Note: the PDK is modified. The flow below ran on IHP SG13G2 with a modified .lib file, in which the cells' delays, pin capacitances and power were randomly rescaled. The results are therefore not those of the original IHP SG13G2. The other PDK files (.lef, .gds, wire RC) are unchanged.

### config.mk
export PLATFORM = ihp-sg13g2
export DESIGN_NAME = rob_dual_commit
export DESIGN_NICKNAME = d
export VERILOG_FILES = /design/src/rtl/rob_dual_commit.sv
export SDC_FILE = /design/constraint.sdc
export NUM_CORES = 2
export LEC_CHECK = 0
export BUFFER_PORTS_ARGS = -buffer_cell sg13g2_buf_2
export CAP_MARGIN = 20
export CORE_AREA = 20 20 653 720
export CTS_BUF_LIST = sg13g2_buf_8
export CTS_CLUSTER_SIZE = 5
export DETAILED_ROUTE_END_ITERATION = 8
export DIE_AREA = 0 0 673 740
export LIB_FILES = /design/modified/sg13g2_stdcell_typ_1p20V_25C.lib
export SYNTH_ARGS = -nofsm -noshare
export SYNTH_HDL_FRONTEND = slang
export SYNTH_SLANG_ARGS = --single-unit
export TNS_END_PERCENT = 5
### constraint.sdc
create_clock -name clk -period 3.02 [get_ports clk]
set_input_delay 0.302 -clock clk [delete_from_list [all_inputs] [get_ports clk]]
set_output_delay 0.302 -clock clk [all_outputs]
set_load 0.01 [all_outputs]
### src/rtl/rob_dual_commit.sv
`default_nettype none
// ============================================================================
// Module   : rob_dual_commit
// Brief    : Reorder buffer with CDB writeback, operand bypass, up to two
//            in-order commits per cycle and branch/jalr mispredict flush.
// Revision : 1.0
// ============================================================================
module rob_dual_commit #(
    parameter int DEPTH    = 16,
    parameter int DATA_W   = 32,
    parameter int REG_W    = 5,
    parameter int COMMIT_W = 2,
    localparam int IDX_W   = $clog2(DEPTH),
    localparam int TAG_W   = IDX_W + 1
) (
    input  logic                         clk,
    input  logic                         rst,
    input  logic                         alloc_valid,
    input  logic [1:0]                   alloc_kind,
    input  logic [REG_W-1:0]             alloc_dest,
    input  logic [DATA_W-1:0]            alloc_pc,
    input  logic                         alloc_pred_taken,
    output logic                         alloc_ready,
    output logic [TAG_W-1:0]             alloc_tag,
    input  logic [TAG_W-1:0]             cdb0_tag,
    input  logic [DATA_W-1:0]            cdb0_value,
    input  logic                         cdb0_taken,
    input  logic [DATA_W-1:0]            cdb0_target,
    input  logic [TAG_W-1:0]             cdb1_tag,
    input  logic [DATA_W-1:0]            cdb1_value,
    input  logic [TAG_W-1:0]             q1_tag,
    input  logic [TAG_W-1:0]             q2_tag,
    output logic                         q1_ready,
    output logic [DATA_W-1:0]            q1_value,
    output logic                         q2_ready,
    output logic [DATA_W-1:0]            q2_value,
    output logic [COMMIT_W-1:0]          cm_valid,
    output logic [COMMIT_W*REG_W-1:0]    cm_reg,
    output logic [COMMIT_W*TAG_W-1:0]    cm_tag,
    output logic [COMMIT_W*DATA_W-1:0]   cm_value,
    output logic [TAG_W-1:0]             st_commit_tag,
    output logic                         bp_update,
    output logic [DATA_W-1:0]            bp_pc,
    output logic                         bp_taken,
    output logic                         flush,
    output logic [DATA_W-1:0]            redirect_pc,
    output logic [TAG_W-1:0]             count
);

    localparam logic [1:0]       KIND_REG    = 2'd0;
    localparam logic [1:0]       KIND_STORE  = 2'd1;
    localparam logic [1:0]       KIND_BRANCH = 2'd2;
    localparam logic [1:0]       KIND_JALR   = 2'd3;
    localparam logic [TAG_W-1:0] FULL        = TAG_W'(DEPTH);

    logic [1:0]        kind   [DEPTH];
    logic [REG_W-1:0]  dest   [DEPTH];
    logic [DATA_W-1:0] pc     [DEPTH];
    logic [DATA_W-1:0] value  [DEPTH];
    logic [DATA_W-1:0] target [DEPTH];
    logic              pred   [DEPTH];
    logic              taken  [DEPTH];
    logic [DEPTH-1:0]  ready_bits;

    logic [TAG_W-1:0]  head_ptr, tail_ptr, count_reg;

    logic [1:0]              cm_valid_reg;
    logic [2*REG_W-1:0]      cm_reg_reg;
    logic [2*TAG_W-1:0]      cm_tag_reg;
    logic [2*DATA_W-1:0]     cm_value_reg;
    logic [TAG_W-1:0]        st_tag_reg;
    logic                    bp_update_reg, bp_taken_reg, flush_reg;
    logic [DATA_W-1:0]       bp_pc_reg, redirect_reg;

    logic [IDX_W-1:0] h0, h1, t_idx, cdb0_idx, cdb1_idx, q1_idx, q2_idx;
    logic             alloc_fire, commit0, commit1, is_branch0, is_jalr0;
    logic             flush_now, cv0, cv1;
    logic [TAG_W-1:0] n_commit, tag0, tag1;

    assign h0       = head_ptr[IDX_W-1:0];
    assign h1       = h0 + IDX_W'(1);
    assign t_idx    = tail_ptr[IDX_W-1:0];
    assign cdb0_idx = IDX_W'(cdb0_tag - TAG_W'(1));
    assign cdb1_idx = IDX_W'(cdb1_tag - TAG_W'(1));
    assign q1_idx   = IDX_W'(q1_tag - TAG_W'(1));
    assign q2_idx   = IDX_W'(q2_tag - TAG_W'(1));
    assign tag0     = {1'b0, h0} + TAG_W'(1);
    assign tag1     = {1'b0, h1} + TAG_W'(1);

    assign alloc_ready = (count_reg < FULL) && !flush;
    assign alloc_tag   = {1'b0, t_idx} + TAG_W'(1);
    assign alloc_fire  = alloc_valid && alloc_ready;

    // Slot 1 only retires a plain reg-write that directly follows a reg-write.
    assign commit0    = (count_reg != '0) && ready_bits[h0];
    assign commit1    = (COMMIT_W == 2) && commit0 && (kind[h0] == KIND_REG)
                        && (kind[h1] == KIND_REG) && (count_reg > TAG_W'(1))
                        && ready_bits[h1];
    assign is_branch0 = (kind[h0] == KIND_BRANCH);
    assign is_jalr0   = (kind[h0] == KIND_JALR);
    assign flush_now  = commit0 && (is_jalr0 || (is_branch0 && (taken[h0] != pred[h0])));
    assign n_commit   = TAG_W'(commit0) + TAG_W'(commit1);
    assign cv0        = commit0 && ((kind[h0] == KIND_REG) || is_jalr0) && (dest[h0] != '0);
    assign cv1        = commit1 && (dest[h1] != '0);

    // Operand lookup with same-cycle CDB bypass; CDB0 wins over CDB1.
    always_comb begin
        q1_ready = 1'b0;
        q1_value = '0;
        q2_ready = 1'b0;
        q2_value = '0;
        if (q1_tag != '0) begin
            if (q1_tag == cdb0_tag) begin
                q1_ready = 1'b1;
                q1_value = cdb0_value;
            end else if (q1_tag == cdb1_tag) begin
                q1_ready = 1'b1;
                q1_value = cdb1_value;
            end else begin
                q1_ready = ready_bits[q1_idx];
                q1_value = value[q1_idx];
            end
        end
        if (q2_tag != '0) begin
            if (q2_tag == cdb0_tag) begin
                q2_ready = 1'b1;
                q2_value = cdb0_value;
            end else if (q2_tag == cdb1_tag) begin
                q2_ready = 1'b1;
                q2_value = cdb1_value;
            end else begin
                q2_ready = ready_bits[q2_idx];
                q2_value = value[q2_idx];
            end
        end
    end

    always_ff @(posedge clk) begin
        if (rst) begin
            head_ptr      <= '0;
            tail_ptr      <= '0;
            count_reg     <= '0;
            ready_bits    <= '0;
            cm_valid_reg  <= '0;
            cm_reg_reg    <= '0;
            cm_tag_reg    <= '0;
            cm_value_reg  <= '0;
            st_tag_reg    <= '0;
            bp_update_reg <= 1'b0;
            bp_pc_reg     <= '0;
            bp_taken_reg  <= 1'b0;
            flush_reg     <= 1'b0;
            redirect_reg  <= '0;
        end else begin
            cm_valid_reg  <= {cv1, cv0};
            cm_reg_reg    <= {dest[h1], dest[h0]};
            cm_tag_reg    <= {tag1, tag0};
            cm_value_reg  <= {value[h1], value[h0]};
            st_tag_reg    <= (commit0 && (kind[h0] == KIND_STORE)) ? tag0 : '0;
            bp_update_reg <= commit0 && (is_branch0 || is_jalr0);
            bp_pc_reg     <= pc[h0];
            bp_taken_reg  <= is_jalr0 || taken[h0];
            flush_reg     <= flush_now;
            redirect_reg  <= (is_jalr0 || taken[h0]) ? target[h0] : pc[h0] + DATA_W'(4);
            if (flush_now) begin
                head_ptr  <= '0;
                tail_ptr  <= '0;
                count_reg <= '0;
            end else begin
                head_ptr  <= head_ptr + n_commit;
                tail_ptr  <= tail_ptr + TAG_W'(alloc_fire);
                count_reg <= count_reg + TAG_W'(alloc_fire) - n_commit;
                if (cdb0_tag != '0) ready_bits[cdb0_idx] <= 1'b1;
                if (cdb1_tag != '0) ready_bits[cdb1_idx] <= 1'b1;
                if (alloc_fire)     ready_bits[t_idx]    <= 1'b0;
            end
        end
    end

    // Payload needs no reset: ready_bits gates every use of it.
    always_ff @(posedge clk) begin
        if (!flush_now) begin
            if (cdb0_tag != '0) begin
                value[cdb0_idx]  <= cdb0_value;
                taken[cdb0_idx]  <= cdb0_taken;
                target[cdb0_idx] <= cdb0_target;
            end
            if (cdb1_tag != '0) value[cdb1_idx] <= cdb1_value;
            if (alloc_fire) begin
                kind[t_idx] <= alloc_kind;
                dest[t_idx] <= alloc_dest;
                pc[t_idx]   <= alloc_pc;
                pred[t_idx] <= alloc_pred_taken;
            end
        end
    end

    assign cm_valid      = cm_valid_reg[COMMIT_W-1:0];
    assign cm_reg        = cm_reg_reg[COMMIT_W*REG_W-1:0];
    assign cm_tag        = cm_tag_reg[COMMIT_W*TAG_W-1:0];
    assign cm_value      = cm_value_reg[COMMIT_W*DATA_W-1:0];
    assign st_commit_tag = st_tag_reg;
    assign bp_update     = bp_update_reg;
    assign bp_pc         = bp_pc_reg;
    assign bp_taken      = bp_taken_reg;
    assign flush         = flush_reg;
    assign redirect_pc   = redirect_reg;
    assign count         = count_reg;

endmodule
`default_nettype wire
### ihp-sg13g2_excerpts/config.mk
# Excerpt of ihp-sg13g2/config.mk
# A value set with ?= is a default, which the design's own settings replace.
export DONT_USE_CELLS += \
sg13g2_lgcp_1 \
sg13g2_sighold \
sg13g2_slgcp_1 \
sg13g2_dfrbp_2
export CORE_MARGIN ?= 17.5
export PLACE_DENSITY ?= 0.65
export MIN_ROUTING_LAYER    ?= Metal2
export MAX_ROUTING_LAYER    ?= Metal5
### ihp-sg13g2_excerpts/tech.lef
# Excerpt of ihp-sg13g2/lef/sg13g2_tech.lef
LAYER Metal1
  TYPE ROUTING ;
  DIRECTION HORIZONTAL ;
  PITCH 0.42 ;
  WIDTH 0.16 ;
END Metal1
LAYER Metal2
  TYPE ROUTING ;
  DIRECTION VERTICAL ;
  PITCH 0.48 ;
  WIDTH 0.20 ;
END Metal2
LAYER Metal3
  TYPE ROUTING ;
  DIRECTION HORIZONTAL ;
  PITCH 0.42 ;
  WIDTH 0.20 ;
END Metal3
LAYER Metal4
  TYPE ROUTING ;
  DIRECTION VERTICAL ;
  PITCH 0.48 ;
  WIDTH 0.20 ;
END Metal4
LAYER Metal5
  TYPE ROUTING ;
  DIRECTION HORIZONTAL ;
  PITCH 0.42 ;
  WIDTH 0.20 ;
END Metal5
# Excerpt of ihp-sg13g2/lef/sg13g2_stdcell.lef
SITE CoreSite
  CLASS CORE ;
  SIZE 0.48 BY 3.78 ;
END CoreSite
### ihp-sg13g2_excerpts/setRC.tcl
# Excerpt of ihp-sg13g2/setRC.tcl
# Resistance in kohm and capacitance in pF, per um of wire. Final timing uses extracted values instead.
set_layer_rc -layer Metal2 -resistance 2.53519E-03 -capacitance 1.69121E-04
set_layer_rc -layer Metal3 -resistance 1.54329E-03 -capacitance 1.82832E-04
set_layer_rc -layer Metal4 -resistance 6.31424E-04 -capacitance 1.66454E-04
set_layer_rc -layer Metal5 -resistance 6.84051E-04 -capacitance 8.57431E-05
set_wire_rc -signal -resistance 2.07259E-03 -capacitance 1.73072E-04
set_wire_rc -clock -resistance 2.48603E-03 -capacitance 1.44812E-04
### ihp-sg13g2_excerpts/modified/cells.lib
/* modified .lib (not the original values) */
/* Excerpt of the modified library that the flow read. It holds, for a selection of cell families,
   the type with the most total area after synthesis. Some cells of the worst setup path after
   synthesis are included. Some of that path's arcs have their delay table, with only the index
   points near the path's slews and loads. Of an arc's conditions, only those that set its delay on
   the path are kept. Further tables are examples, with their first few index points only. Other
   cells, attributes and tables are omitted. */
/* /design/modified/sg13g2_stdcell_typ_1p20V_25C.lib (modified) */
library (sg13g2_stdcell_typ_1p20V_25C) {
  delay_model : table_lookup;
  capacitive_load_unit (1,pf);
  leakage_power_unit : "1pW";
  time_unit : "1ns";
  voltage_unit : "1V";
  nom_voltage : 1.2;
  power_lut_template (POWER_7x7ds1) {
    variable_1 : input_transition_time;
    variable_2 : total_output_net_capacitance;
  }
  lu_table_template (TIMING_DELAY_7x7ds1) {
    variable_1 : input_net_transition;
    variable_2 : total_output_net_capacitance;
  }
  power_lut_template (passive_POWER_7x1ds1) {
    variable_1 : input_transition_time;
  }
  cell (sg13g2_a21oi_1) {
    area : 9.072;
    cell_leakage_power : 127.069;
    pin (Y) {
      direction : "output";
      function : "!((A1*A2)+B1)";
      timing () {
        related_pin : "A1";
        timing_sense : negative_unate;
        timing_type : combinational;
        cell_rise (TIMING_DELAY_7x7ds1) {
          index_1 ("0.0186, 0.0966");
          index_2 ("0.001, 0.0234, 0.039");
          values ( \
            "0.032368, 0.123305, 0.185428", \
            "0.050127, 0.145702, 0.208117" \
          );
        }
      }
    }
    pin (A1) {
      direction : "input";
      capacitance : 0.00346601;
      rise_capacitance : 0.00343381;
      fall_capacitance : 0.00349821;
    }
    pin (A2) {
      direction : "input";
      capacitance : 0.00350691;
      rise_capacitance : 0.00356019;
      fall_capacitance : 0.00345363;
    }
    pin (B1) {
      direction : "input";
      capacitance : 0.00331003;
      rise_capacitance : 0.00339112;
      fall_capacitance : 0.00322896;
    }
  }
  cell (sg13g2_and2_1) {
    area : 9.072;
    cell_leakage_power : 116.969;
    pin (X) {
      direction : "output";
      function : "(A*B)";
      timing () {
        related_pin : "A";
        timing_sense : positive_unate;
        timing_type : combinational;
        cell_rise (TIMING_DELAY_7x7ds1) {
          index_1 ("0.0186, 0.0966");
          index_2 ("0.001, 0.0234, 0.039");
          values ( \
            "0.052375, 0.106715, 0.14124", \
            "0.0778049, 0.132914, 0.167379" \
          );
        }
      }
    }
    pin (A) {
      direction : "input";
      capacitance : 0.00274596;
      rise_capacitance : 0.00274792;
      fall_capacitance : 0.002744;
    }
    pin (B) {
      direction : "input";
      capacitance : 0.00273901;
      rise_capacitance : 0.00279666;
      fall_capacitance : 0.00268136;
    }
  }
  cell (sg13g2_buf_1) {
    area : 7.2576;
    cell_leakage_power : 121.349;
    pin (X) {
      direction : "output";
      function : "A";
      internal_power () {
        related_pin : "A";
        rise_power (POWER_7x7ds1) {
          index_1 ("0.0186, 0.0966, 0.174");
          index_2 ("0.001, 0.0234");
          values ( \
            "0.00577156, 0.00618566", \
            "0.00549748, 0.0058369", \
            "0.00553585, 0.00578485" \
          );
        }
      }
    }
    pin (A) {
      direction : "input";
      capacitance : 0.00251236;
      rise_capacitance : 0.00254493;
      fall_capacitance : 0.0024798;
    }
  }
  cell (sg13g2_buf_2) {
    area : 9.072;
    pin (X) {
      direction : "output";
      function : "A";
      timing () {
        related_pin : "A";
        timing_sense : positive_unate;
        timing_type : combinational;
        cell_rise (TIMING_DELAY_7x7ds1) {
          index_1 ("0.0186, 0.0966");
          index_2 ("0.0468, 0.078");
          values ( \
            "0.0744592, 0.100281", \
            "0.0971866, 0.12298" \
          );
        }
      }
    }
    pin (A) {
      direction : "input";
      capacitance : 0.00290738;
      rise_capacitance : 0.00295593;
      fall_capacitance : 0.00285883;
    }
  }
  cell (sg13g2_buf_4) {
    area : 14.5152;
    pin (X) {
      direction : "output";
      function : "A";
      timing () {
        related_pin : "A";
        timing_sense : positive_unate;
        timing_type : combinational;
        cell_rise (TIMING_DELAY_7x7ds1) {
          index_1 ("0.0186, 0.0966, 0.174");
          index_2 ("0.001, 0.0936");
          values ( \
            "0.041809, 0.0864185", \
            "0.0664116, 0.111719", \
            "0.0838207, 0.130587" \
          );
        }
      }
    }
    pin (A) {
      direction : "input";
      capacitance : 0.00410939;
      rise_capacitance : 0.00428371;
      fall_capacitance : 0.00393507;
    }
  }
  cell (sg13g2_dfrbpq_1) {
    area : 48.9888;
    cell_leakage_power : 689.197;
    pin (Q) {
      direction : "output";
      function : "IQ";
      timing () {
        related_pin : "CLK";
        timing_sense : non_unate;
        timing_type : rising_edge;
        cell_rise (TIMING_DELAY_7x7ds1) {
          index_1 ("0.0186, 0.0966, 0.174");
          index_2 ("0.001, 0.0234, 0.039");
          values ( \
            "0.109418, 0.155089, 0.18541", \
            "0.135718, 0.181791, 0.212194", \
            "0.153686, 0.199675, 0.23007" \
          );
        }
      }
    }
    pin (CLK) {
      direction : "input";
      capacitance : 0.00315744;
      rise_capacitance : 0.00338506;
      fall_capacitance : 0.00289187;
      internal_power () {
        rise_power (passive_POWER_7x1ds1) {
          index_1 ("0.0186, 0.0966, 0.174");
          values ( \
            "0.0148027, 0.0142851, 0.0143204" \
          );
        }
      }
    }
    pin (D) {
      direction : "input";
      capacitance : 0.00161837;
      rise_capacitance : 0.00160686;
      fall_capacitance : 0.00162988;
    }
    pin (RESET_B) {
      direction : "input";
      capacitance : 0.00579879;
      rise_capacitance : 0.00581011;
      fall_capacitance : 0.00578935;
    }
    ff (IQ,IQN) {
      clear : "RESET_B'";
      clocked_on : "CLK";
      next_state : "D";
    }
  }
  cell (sg13g2_inv_1) {
    area : 5.4432;
    cell_leakage_power : 54.8128;
    pin (Y) {
      direction : "output";
      function : "!(A)";
      timing () {
        related_pin : "A";
        timing_sense : negative_unate;
        timing_type : combinational;
        cell_rise (TIMING_DELAY_7x7ds1) {
          index_1 ("0.0186, 0.0966");
          index_2 ("0.001, 0.0234");
          values ( \
            "0.0135727, 0.056032", \
            "0.02629, 0.0840701" \
          );
        }
      }
    }
    pin (A) {
      direction : "input";
      capacitance : 0.00252336;
      rise_capacitance : 0.0025689;
      fall_capacitance : 0.00247782;
    }
  }
  cell (sg13g2_mux2_1) {
    area : 18.144;
    cell_leakage_power : 408.923;
    pin (X) {
      direction : "output";
      function : "(!S*A0)+(S*A1)";
      timing () {
        related_pin : "A1";
        timing_sense : positive_unate;
        timing_type : combinational;
        cell_fall (TIMING_DELAY_7x7ds1) {
          index_1 ("0.0186, 0.0966");
          index_2 ("0.001, 0.0234");
          values ( \
            "0.089234, 0.158027", \
            "0.118381, 0.188082" \
          );
        }
      }
      internal_power () {
        related_pin : "S";
        rise_power (POWER_7x7ds1) {
          index_1 ("0.0186, 0.0966");
          index_2 ("0.001, 0.0234, 0.039");
          values ( \
            "0.0114367, 0.0119163, 0.0119509", \
            "0.0113216, 0.0117769, 0.0118505" \
          );
        }
      }
    }
    pin (A0) {
      direction : "input";
      capacitance : 0.00336447;
      rise_capacitance : 0.00341584;
      fall_capacitance : 0.00331308;
    }
    pin (A1) {
      direction : "input";
      capacitance : 0.00349038;
      rise_capacitance : 0.00354155;
      fall_capacitance : 0.00343921;
    }
    pin (S) {
      direction : "input";
      capacitance : 0.00611088;
      rise_capacitance : 0.00616687;
      fall_capacitance : 0.00605488;
    }
  }
  cell (sg13g2_mux4_1) {
    area : 38.1024;
    pin (X) {
      direction : "output";
      function : "(A0*(!S0*!S1))+(A1*(S0*!S1))+(A2*(!S0*S1))+(A3*(S0*S1))";
      timing () {
        related_pin : "A0";
        timing_sense : positive_unate;
        timing_type : combinational;
        cell_fall (TIMING_DELAY_7x7ds1) {
          index_1 ("0.0186, 0.0966, 0.174");
          index_2 ("0.001, 0.0234");
          values ( \
            "0.147298, 0.22006", \
            "0.176638, 0.249755", \
            "0.199504, 0.273163" \
          );
        }
      }
      timing () {
        related_pin : "S0";
        timing_sense : negative_unate;
        timing_type : combinational;
        when : "(A2 * !A3 * S1)";
        cell_fall (TIMING_DELAY_7x7ds1) {
          index_1 ("0.174, 0.3294, 0.6408");
          index_2 ("0.001, 0.0234");
          values ( \
            "0.23891, 0.313168", \
            "0.2731, 0.347182", \
            "0.324179, 0.398508" \
          );
        }
      }
    }
    pin (A0) {
      direction : "input";
      capacitance : 0.0033667;
      rise_capacitance : 0.00341931;
      fall_capacitance : 0.00331409;
    }
    pin (A1) {
      direction : "input";
      capacitance : 0.00333929;
      rise_capacitance : 0.00338867;
      fall_capacitance : 0.00328992;
    }
    pin (A2) {
      direction : "input";
      capacitance : 0.00336507;
      rise_capacitance : 0.00341559;
      fall_capacitance : 0.00331455;
    }
    pin (A3) {
      direction : "input";
      capacitance : 0.0034398;
      rise_capacitance : 0.0034889;
      fall_capacitance : 0.00339069;
    }
    pin (S0) {
      direction : "input";
      capacitance : 0.00998102;
      rise_capacitance : 0.0118951;
      fall_capacitance : 0.00806695;
    }
    pin (S1) {
      direction : "input";
      capacitance : 0.00607184;
      rise_capacitance : 0.00613869;
      fall_capacitance : 0.00600499;
    }
  }
  cell (sg13g2_nand2_1) {
    area : 7.2576;
    cell_leakage_power : 67.4338;
    pin (Y) {
      direction : "output";
      function : "!(A*B)";
      timing () {
        related_pin : "A";
        timing_sense : negative_unate;
        timing_type : combinational;
        cell_rise (TIMING_DELAY_7x7ds1) {
          index_1 ("0.0186, 0.0966, 0.174");
          index_2 ("0.001, 0.0234, 0.039");
          values ( \
            "0.0229452, 0.0877289, 0.131397", \
            "0.0441427, 0.130808, 0.176034", \
            "0.0547211, 0.164941, 0.215568" \
          );
        }
      }
    }
    pin (A) {
      direction : "input";
      capacitance : 0.00274163;
      rise_capacitance : 0.00278126;
      fall_capacitance : 0.00270201;
    }
    pin (B) {
      direction : "input";
      capacitance : 0.00282921;
      rise_capacitance : 0.00294123;
      fall_capacitance : 0.00271719;
    }
  }
  cell (sg13g2_nor2_1) {
    area : 7.2576;
    cell_leakage_power : 82.9235;
    pin (Y) {
      direction : "output";
      function : "!(A+B)";
      timing () {
        related_pin : "B";
        timing_sense : negative_unate;
        timing_type : combinational;
        cell_rise (TIMING_DELAY_7x7ds1) {
          index_1 ("0.0186, 0.0966");
          index_2 ("0.001, 0.0234");
          values ( \
            "0.0255195, 0.120876", \
            "0.0419892, 0.146295" \
          );
        }
      }
    }
    pin (A) {
      direction : "input";
      capacitance : 0.00276702;
      rise_capacitance : 0.00274108;
      fall_capacitance : 0.00279295;
    }
    pin (B) {
      direction : "input";
      capacitance : 0.00265634;
      rise_capacitance : 0.00272342;
      fall_capacitance : 0.00258926;
    }
  }
  cell (sg13g2_nor3_1) {
    area : 9.072;
    pin (Y) {
      direction : "output";
      function : "!(A+B+C)";
      timing () {
        related_pin : "C";
        timing_sense : negative_unate;
        timing_type : combinational;
        cell_fall (TIMING_DELAY_7x7ds1) {
          index_1 ("0.0186, 0.0966");
          index_2 ("0.001, 0.0234");
          values ( \
            "0.0171822, 0.052781", \
            "0.0341448, 0.085999" \
          );
        }
      }
    }
    pin (A) {
      direction : "input";
      capacitance : 0.00273999;
      rise_capacitance : 0.00270282;
      fall_capacitance : 0.00277716;
    }
    pin (B) {
      direction : "input";
      capacitance : 0.00275026;
      rise_capacitance : 0.00274151;
      fall_capacitance : 0.00275901;
    }
    pin (C) {
      direction : "input";
      capacitance : 0.00263787;
      rise_capacitance : 0.00270832;
      fall_capacitance : 0.00256742;
    }
  }
  cell (sg13g2_o21ai_1) {
    area : 9.072;
    cell_leakage_power : 124.107;
    pin (Y) {
      direction : "output";
      function : "!((A1+A2)*B1)";
      timing () {
        related_pin : "A1";
        timing_sense : negative_unate;
        timing_type : combinational;
        cell_rise (TIMING_DELAY_7x7ds1) {
          index_1 ("0.0186, 0.0966");
          index_2 ("0.001, 0.0234");
          values ( \
            "0.0561469, 0.187847", \
            "0.0800926, 0.215067" \
          );
        }
      }
    }
    pin (A1) {
      direction : "input";
      capacitance : 0.00293325;
      rise_capacitance : 0.00301384;
      fall_capacitance : 0.00285266;
    }
    pin (A2) {
      direction : "input";
      capacitance : 0.00290632;
      rise_capacitance : 0.00306896;
      fall_capacitance : 0.00274368;
    }
    pin (B1) {
      direction : "input";
      capacitance : 0.00279238;
      rise_capacitance : 0.00287067;
      fall_capacitance : 0.00271409;
    }
  }
  cell (sg13g2_or2_1) {
    area : 9.072;
    cell_leakage_power : 210.258;
    pin (X) {
      direction : "output";
      function : "(A+B)";
      timing () {
        related_pin : "A";
        timing_sense : positive_unate;
        timing_type : combinational;
        cell_rise (TIMING_DELAY_7x7ds1) {
          index_1 ("0.0186, 0.0966, 0.174");
          index_2 ("0.001, 0.0234");
          values ( \
            "0.055803, 0.121118", \
            "0.0925951, 0.158428", \
            "0.116322, 0.183015" \
          );
        }
      }
    }
    pin (A) {
      direction : "input";
      capacitance : 0.00199969;
      rise_capacitance : 0.00199203;
      fall_capacitance : 0.00200733;
    }
    pin (B) {
      direction : "input";
      capacitance : 0.00186067;
      rise_capacitance : 0.00190266;
      fall_capacitance : 0.00181867;
    }
  }
  cell (sg13g2_tiehi) {
    area : 7.2576;
    cell_leakage_power : 56.3241;
    pin (L_HI) {
      direction : "output";
      function : "1";
    }
  }
  cell (sg13g2_xnor2_1) {
    area : 14.5152;
    cell_leakage_power : 188.924;
    pin (Y) {
      direction : "output";
      function : "!(A^B)";
      timing () {
        related_pin : "A";
        timing_sense : non_unate;
        timing_type : combinational;
        cell_rise (TIMING_DELAY_7x7ds1) {
          index_1 ("0.0186, 0.0966");
          index_2 ("0.001, 0.0234");
          values ( \
            "0.0391652, 0.134219", \
            "0.0589952, 0.15738" \
          );
        }
      }
    }
    pin (A) {
      direction : "input";
      capacitance : 0.0053407;
      rise_capacitance : 0.00537223;
      fall_capacitance : 0.00530917;
    }
    pin (B) {
      direction : "input";
      capacitance : 0.00483389;
      rise_capacitance : 0.00485413;
      fall_capacitance : 0.00481366;
    }
  }
}
# results with the modified .lib
Word-level counts from Yosys, hierarchy flattened --
Memories as Yosys holds them, arrays and structs flattened. A register that Yosys moved wholly into a read port is not among the register bits. Cells that the tools add are included.
Word-level totals: flip-flop bits (word level) 125, bits in writable memories 1680, bits of input ports 160, output and inout bits 235, word-level logic and storage cells 141, memories 7
Memory list:
- pc | depth 16, width 32, read ports 1, clocked after Yosys merged registers in 1, write ports 1, RTL line 58 | logic [DATA_W-1:0] pc [DEPTH];
- target | depth 16, width 32, read ports 1, clocked after Yosys merged registers in 1, write ports 1, RTL line 60 | logic [DATA_W-1:0] target [DEPTH];
- value | depth 16, width 32, read ports 4, clocked after Yosys merged registers in 2, write ports 2, RTL line 59 | logic [DATA_W-1:0] value [DEPTH];
- dest | depth 16, width 5, read ports 2, clocked after Yosys merged registers in 1, write ports 1, RTL line 57 | logic [REG_W-1:0] dest [DEPTH];
- kind | depth 16, width 2, read ports 2, clocked after Yosys merged registers in 1, write ports 1, RTL line 56 | logic [1:0] kind [DEPTH];
- pred | depth 16, width 1, read ports 1, clocked after Yosys merged registers in 1, write ports 1, RTL line 61 | logic pred [DEPTH];
- +1 memories
Operators by class: add/subtract/negate cells 14, order comparisons 12, equality and inequality tests 8, multiplexer cells 49, bitwise gates (word level) 5, reduce and logical (&&, ||, !) cells 33
Operator list (number):
- $mux W32 | 7
- $mux W16 | 7
- $lt A4 B5 Y1 const B | 7
- $reduce_bool A5 Y1 | 7
- $add A32 B3 Y32 const B | 1
- $or A16 B16 Y16 | 2
- $mux W4 | 6
- $mux W1 | 22
- $eq A5 B5 Y1 | 4
- $logic_and A1 B1 Y1 | 17
- $and A16 B16 Y16 | 1
- $bmux W1 S4 | 4
- $not A16 Y16 | 1
- $sub A4 B1 Y4 const B | 4
- $add A4 B1 Y5 const B | 3
- $demux W1 S4 | 3
- $ge A4 B1 Y1 const B | 3
- $add A5 B1 Y5 | 2
- $add A5 B2 Y5 | 1
- $gt A5 B1 Y1 const B | 1
- $lt A5 B5 Y1 const B | 1
- $sub A5 B2 Y5 | 1
- $add A4 B1 Y4 const B | 1
- $eq A2 B2 Y1 const B | 2
- 8 further kinds | 13

Longest topological paths before layout --
depth after elaboration 15, mapped depth 19, depth with buffers taken out 8

Worst setup path after synthesis --
Ideal clock, no wire load.
kind input to output, from in q1_tag[0], to out q1_value[11], data arrival time 1.370 ns, required time 2.718 ns, setup slack 1.348 ns, stages 9, path buffers 4, cells stage by stage buf_1 -> buf_4 -> buf_2 -> buf_1 -> mux4_1 -> mux4_1 -> mux2_1 -> nor2_1 -> nor3_1
On the way: longest elaborated chain between the ends 5, elaborated cells between the ends (all ways) 8, those cells by class add/sub (1); eq/ne (2); mux (3); reduce/logical (1); memory (1)
Ends and longest elaborated chain:
- start, declared | RTL line 31 | input logic [TAG_W-1:0] q1_tag,
- $sub A4 B1 Y4 | RTL line 85 | assign q1_idx = IDX_W'(q1_tag - TAG_W'(1));
- $mem_v2 Z16 W32
- $mux W32 | RTL line 116 | end else if (q1_tag == cdb1_tag) begin
- $mux W32 | RTL line 113 | if (q1_tag == cdb0_tag) begin
- $mux W32 (*) | RTL line 112 | if (q1_tag != '0) begin
- end, declared | RTL line 34 | output logic [DATA_W-1:0] q1_value,
Mark *: on every way between the ends. The rest lies on a longest branch, timed or not.

Cells and area after synthesis, for the excerpt's cell types --
Instances and area:
- dfrbpq_1 | number 1867, area 91462.1 µm²
- mux2_1 | number 2389, area 43346.0 µm²
- mux4_1 | number 866, area 32996.7 µm²
- buf_1 | number 1014, area 7359.2 µm²
- buf_4 | number 205, area 2975.6 µm²
- buf_2 | number 210, area 1905.1 µm²
- nor2_1 | number 236, area 1712.8 µm²
- a21oi_1 | number 168, area 1524.1 µm²
- nand2_1 | number 179, area 1299.1 µm²
- nor3_1 | number 135, area 1224.7 µm²
- and2_1 | number 133, area 1206.6 µm²
- o21ai_1 | number 132, area 1197.5 µm²
- xnor2_1 | number 37, area 537.1 µm²
- inv_1 | number 37, area 201.4 µm²
- or2_1 | number 12, area 108.9 µm²
- tiehi | number 1, area 7.3 µm²
- types not in the excerpt (22) | number 574, area 8553.6 µm²
- all cells | number 8195, area 197617.8 µm²

Slew, load and delay along the worst setup path after synthesis --
Ideal clock, no wire load.
Launch: kind input to output, input arrival 0.3020 ns
Arcs:
- buf_1 | timing arc A->X, edges rise->rise, input slew 0.0000 ns, load 0.0127 pF, cell delay 0.0448 ns, arrival at the output 0.3468 ns
- buf_4 | timing arc A->X, edges rise->rise, input slew 0.0358 ns, load 0.0504 pF, cell delay 0.0711 ns, arrival at the output 0.4179 ns
- buf_2 | timing arc A->X, edges rise->rise, input slew 0.0392 ns, load 0.0704 pF, cell delay 0.1000 ns, arrival at the output 0.5179 ns
- buf_1 | timing arc A->X, edges rise->rise, input slew 0.0896 ns, load 0.1190 pF, cell delay 0.2433 ns, arrival at the output 0.7612 ns
- mux4_1 | timing arc S0->X, edges rise->fall, input slew 0.2887 ns, load 0.0033 pF, cell delay 0.2718 ns, arrival at the output 1.0330 ns
- mux4_1 | timing arc A0->X, edges fall->fall, input slew 0.0408 ns, load 0.0034 pF, cell delay 0.1636 ns, arrival at the output 1.1966 ns
- mux2_1 | timing arc A1->X, edges fall->fall, input slew 0.0406 ns, load 0.0026 pF, cell delay 0.1023 ns, arrival at the output 1.2989 ns
- nor2_1 | timing arc B->Y, edges fall->rise, input slew 0.0320 ns, load 0.0027 pF, cell delay 0.0357 ns, arrival at the output 1.3347 ns
- nor3_1 | timing arc C->Y, edges rise->fall, input slew 0.0315 ns, load 0.0100 pF, cell delay 0.0354 ns, arrival at the output 1.3701 ns
End of the path: data arrival time 1.3701 ns, required time 2.7180 ns, setup slack 1.3479 ns

# results with the modified .lib
==> results by group <==
Critical path
  • Worst R2R Path Depth: 14
  • Slowest-stage cell, CP: sg13g2_nor4_1
  • WP data arrival: 2.88 ns
  • Path type of the worst setup path: reg2reg
  • Endpoint type of the worst setup path: flip-flop
  • Top delay family on crit path: simple AND/OR/NAND/NOR gates
  • Startpoint of the most critical register-to-register path: head_ptr[1]
  • Data required time at the worst endpoint: 3.21 ns
  • Number of buffers and inverters on the critical path: 7
  • Critical R2R Capture: value[8][26]
  • Most used cell along the critical path: sg13g2_buf_1
  • Kind of launch point of the worst setup path: flip-flop
  • Reg2reg setup slack: 0.33 ns
  • Critical path cell sequence: buf_2, buf_1, buf_1, mux4_1, nor2_1, nor4_1, a21oi_1, nor4_2, buf_1, buf_1, buf_1, nor4_1, buf_1, mux2_1
  • CP Launch Point: head_ptr[1]
  • Highest net fanout along the worst path: 7
  • Largest stage delay on the critical path: 0.73 ns

Clock tree
  • Clk root buf: sg13g2_buf_8
  • CTS tree: built
  • Clock buffers created by TritonCTS: 447
  • Clock latency at the later pin of the worst-skew pair: 0.30 ns
  • CTS Buffer Depth: 4
  • Hold-fix buffer count after cts: 0
  • Post-CTS Setup Repair Bufs: 0
  • Clock-pin slew on the worst setup and hold paths: 0.02 ns
  • # clock sinks: 1,867
  • CTS H-Tree Depth: 6
  • Count of instances resized after the clock tree is built: 0

Synth
  • Fraction of post-synthesis cell area in the top cell type by area: 0.4628
  • Top cell type by total area after synthesis: sg13g2_dfrbpq_1
  • Number of standard cells after synthesis: 8,195
  • Most used flip-flop cell after synthesis: sg13g2_dfrbpq_1
  • Register bit total from synthesis: 1,867
  • Library cells used by synthesis: 38
  • Yosys warnings: 1
  • Seq/Total Area, Yosys: 0.4628
  • Cell types occupying the most area after synthesis: sg13g2_dfrbpq_1 (46%), sg13g2_mux2_1 (22%), sg13g2_mux4_1 (17%), sg13g2_buf_1 (3.7%), sg13g2_buf_4 (1.5%)
  • Mean Syn Cell Area: 24.11 µm²
  • Mapped Area: 197,600 µm²

Detailed routing
  • Detail Route Antenna Nets: 0
  • Wire length per cell: 47.86 µm
  • Vias: 73.06k
  • Metal3 Routed Length: 238,700 µm
  • Number of DRC violations after detailed routing: 0
  • Metal4 Routed Length: 18,910 µm
  • Final wirelength: 507,800 µm
  • Drt pass-1 iters: 5
  • Average vias per placed instance: 6.885
  • Detailed router's first-iteration violation count: 4,618
  • DRT Metal2 WL: 247,900 µm

GRT
  • Global-route usage over all layers: 0.1267
  • Pin count of the biggest net entering global routing: 9
  • Wire length of the first global-routing pass: 707,400 µm
  • Number of antenna violations at the first check in global routing: 13
  • Number of global-route vias before repair: 76.37k
  • Overall overflow remaining after global route: 0

STA
  • Final Setup Violations: 0
  • Measured slew at the worst slew-check pin: 0.9496 ns
  • Number of max-fanout violations in the final report: 1
  • Fmax: 0.3719 GHz
  • Ratio of final minimum period to clock period: 0.8904
  • Final count of pins violating max slew: 0
  • Unrepaired setup endpoints after global routing: false
  • Fin. Hold Viols: 0
  • Min Tclk post-route: 2.689 ns
  • Slew HR: 0.6213
  • Worst Slack Setup Final: 0.3311 ns
  • Clock Skews: 0.02474 ns
  • Setup TNS: 0 ns

Placement
  • Detailed Place HPWL: 391,300 µm
  • Placed inst area: 208,600 µm²
  • Pre-CTS WS: 0.2946 ns
  • Number of I/O port buffers: 394
  • Final Wtd Congestion: 0.5481

Cells and area
  • Commonest non-fill, non-tap cell in the layout: sg13g2_mux2_1
  • Area taken by multi-input logic gates: 90,510 µm²
  • Registers with the most flip-flops: pc: 512 flops, target: 512 flops, value: 512 flops
  • Fill cell total of the finished layout: 23.50k
  • Area delta synth->final: 11.04%
  • Most frequent cells in the layout: sg13g2_mux2_1 (2,389), sg13g2_dfrbpq_1 (1,867), sg13g2_tiehi (1,867), sg13g2_buf_1 (1,084), sg13g2_mux4_1 (866)
  • Final instance area: 219,400 µm²
  • Proportion of layout cells with a drive suffix above 1: 0.09562
  • Area used by sequential logic in the layout: 91,460 µm²
  • Number of nets in the finished design: 10.76k

Run
  • Max cap viols: 0

Status
  • Run status: complete, but fails checks
  • Violations in the final reports: fanout limit

Pwr
  • PnR Total Power: 86,310 µW
  • PD cells: 393.3 nW/µm²
  • Lkg Pwr: 15.83 µW
  • Maximum VDD drop: 6.643 mV

Floorplan
  • Placeable core area: 440,000 µm²
  • Die span in x: 673 µm
  • Die Area: 498,000 µm²
  • Row Count: 184
  • Initial core utilization: 0.4491
  • Inserted tap cell count: 0
  • Count of pins on the block boundary: 395
  • Die span in y: 740 µm

Worst hold path
  • Endpoint of the worst hold-timing path: target[12][9]
  • Hold Crit Depth: 2
  • Hold_sp: cdb0_target[9]
  • Path category of the worst min-delay check: in2reg
==> final cells by class <==
class / count / share of cell area
Multi-Input combinational cell: 4753 / 0.4125
Clock buffer: 457 / 0.04912
Inverter: 37 / 0.0009178
Timing Repair Buffer: 1622 / 0.05876
Antenna cell: 5 / 0.0001240
Sequential cell: 1867 / 0.4168
Tie cell: 1867 / 0.06175
Clock inverter: 2 / 0.00005788
==> through the flow <==
stage	utilization	hold WS, ns	instances
after floorplan	-	0.2156	10060
after global placement	0.4741	0.2103	10150
after detailed placement	0.4741	0.2104	10150
after CTS	0.4986	0.03493	10610
after global routing	0.4986	0.03261	10610
final	0.4987	0.1684	10610
==> synth_stat cells, types with 51 or more instances <==
master	count
sg13g2_nor2_1	236
sg13g2_mux4_1	866
sg13g2_nand2b_1	54
sg13g2_nor2b_1	56
sg13g2_nand3_1	51
sg13g2_o21ai_1	132
sg13g2_buf_8	78
sg13g2_mux2_1	2389
sg13g2_a21oi_1	168
sg13g2_dfrbpq_1	1867
sg13g2_buf_1	1014
sg13g2_a22oi_1	81
sg13g2_nor3_1	135
sg13g2_buf_2	210
sg13g2_buf_4	205
sg13g2_and2_1	133
sg13g2_nand2_1	179
sg13g2_a221oi_1	85
==> layer usage <==
layer   GRT usage  vias up  share of wire
Metal3     0.2158     2251           0.47
Metal4   0.005668       92          0.037
Metal1          -    35090              -
Metal2     0.2903    35620           0.49
Metal5   0.001768        -         0.0045
==> power by group <==
group | internal (µW) | switching, µW | total, µW
Combinational | 7300 | 4530 | 11800
Sequential | 52200 | 2850 | 55100
Clock | 11300 | 8110 | 19400
==> worst max-delay path by stage <==
stage / endpoint / slack (ns) / cells after the start
3_5_place_dp: value[8][0] / 0.29 / 14
3_3_place_gp: value[8][0] / 0.34 / 14
4_1_cts: value[8][26] / 0.27 / 14
5_1_grt: value[8][26] / 0.15 / 14
6_report: value[8][26] / 0.33 / 14
2_1_floorplan: q1_value[11] / 1.35 / 9
==> logic make-up (layout without fill, tap and decap cells) <==
logic type | count (synthesis) | in the layout | synth area share
mux | 3255 | 3255 | 0.3863
flops | 1867 | 1867 | 0.4628
buf+inv | 1574 | 2118 | 0.07915
simple gates | 958 | 958 | 0.04191
compound gates | 481 | 481 | 0.02543
xor+xnor | 59 | 59 | 0.004334
other cells | 1 | 1872 | 0.00003673
(Power assumes the default switching activity.)
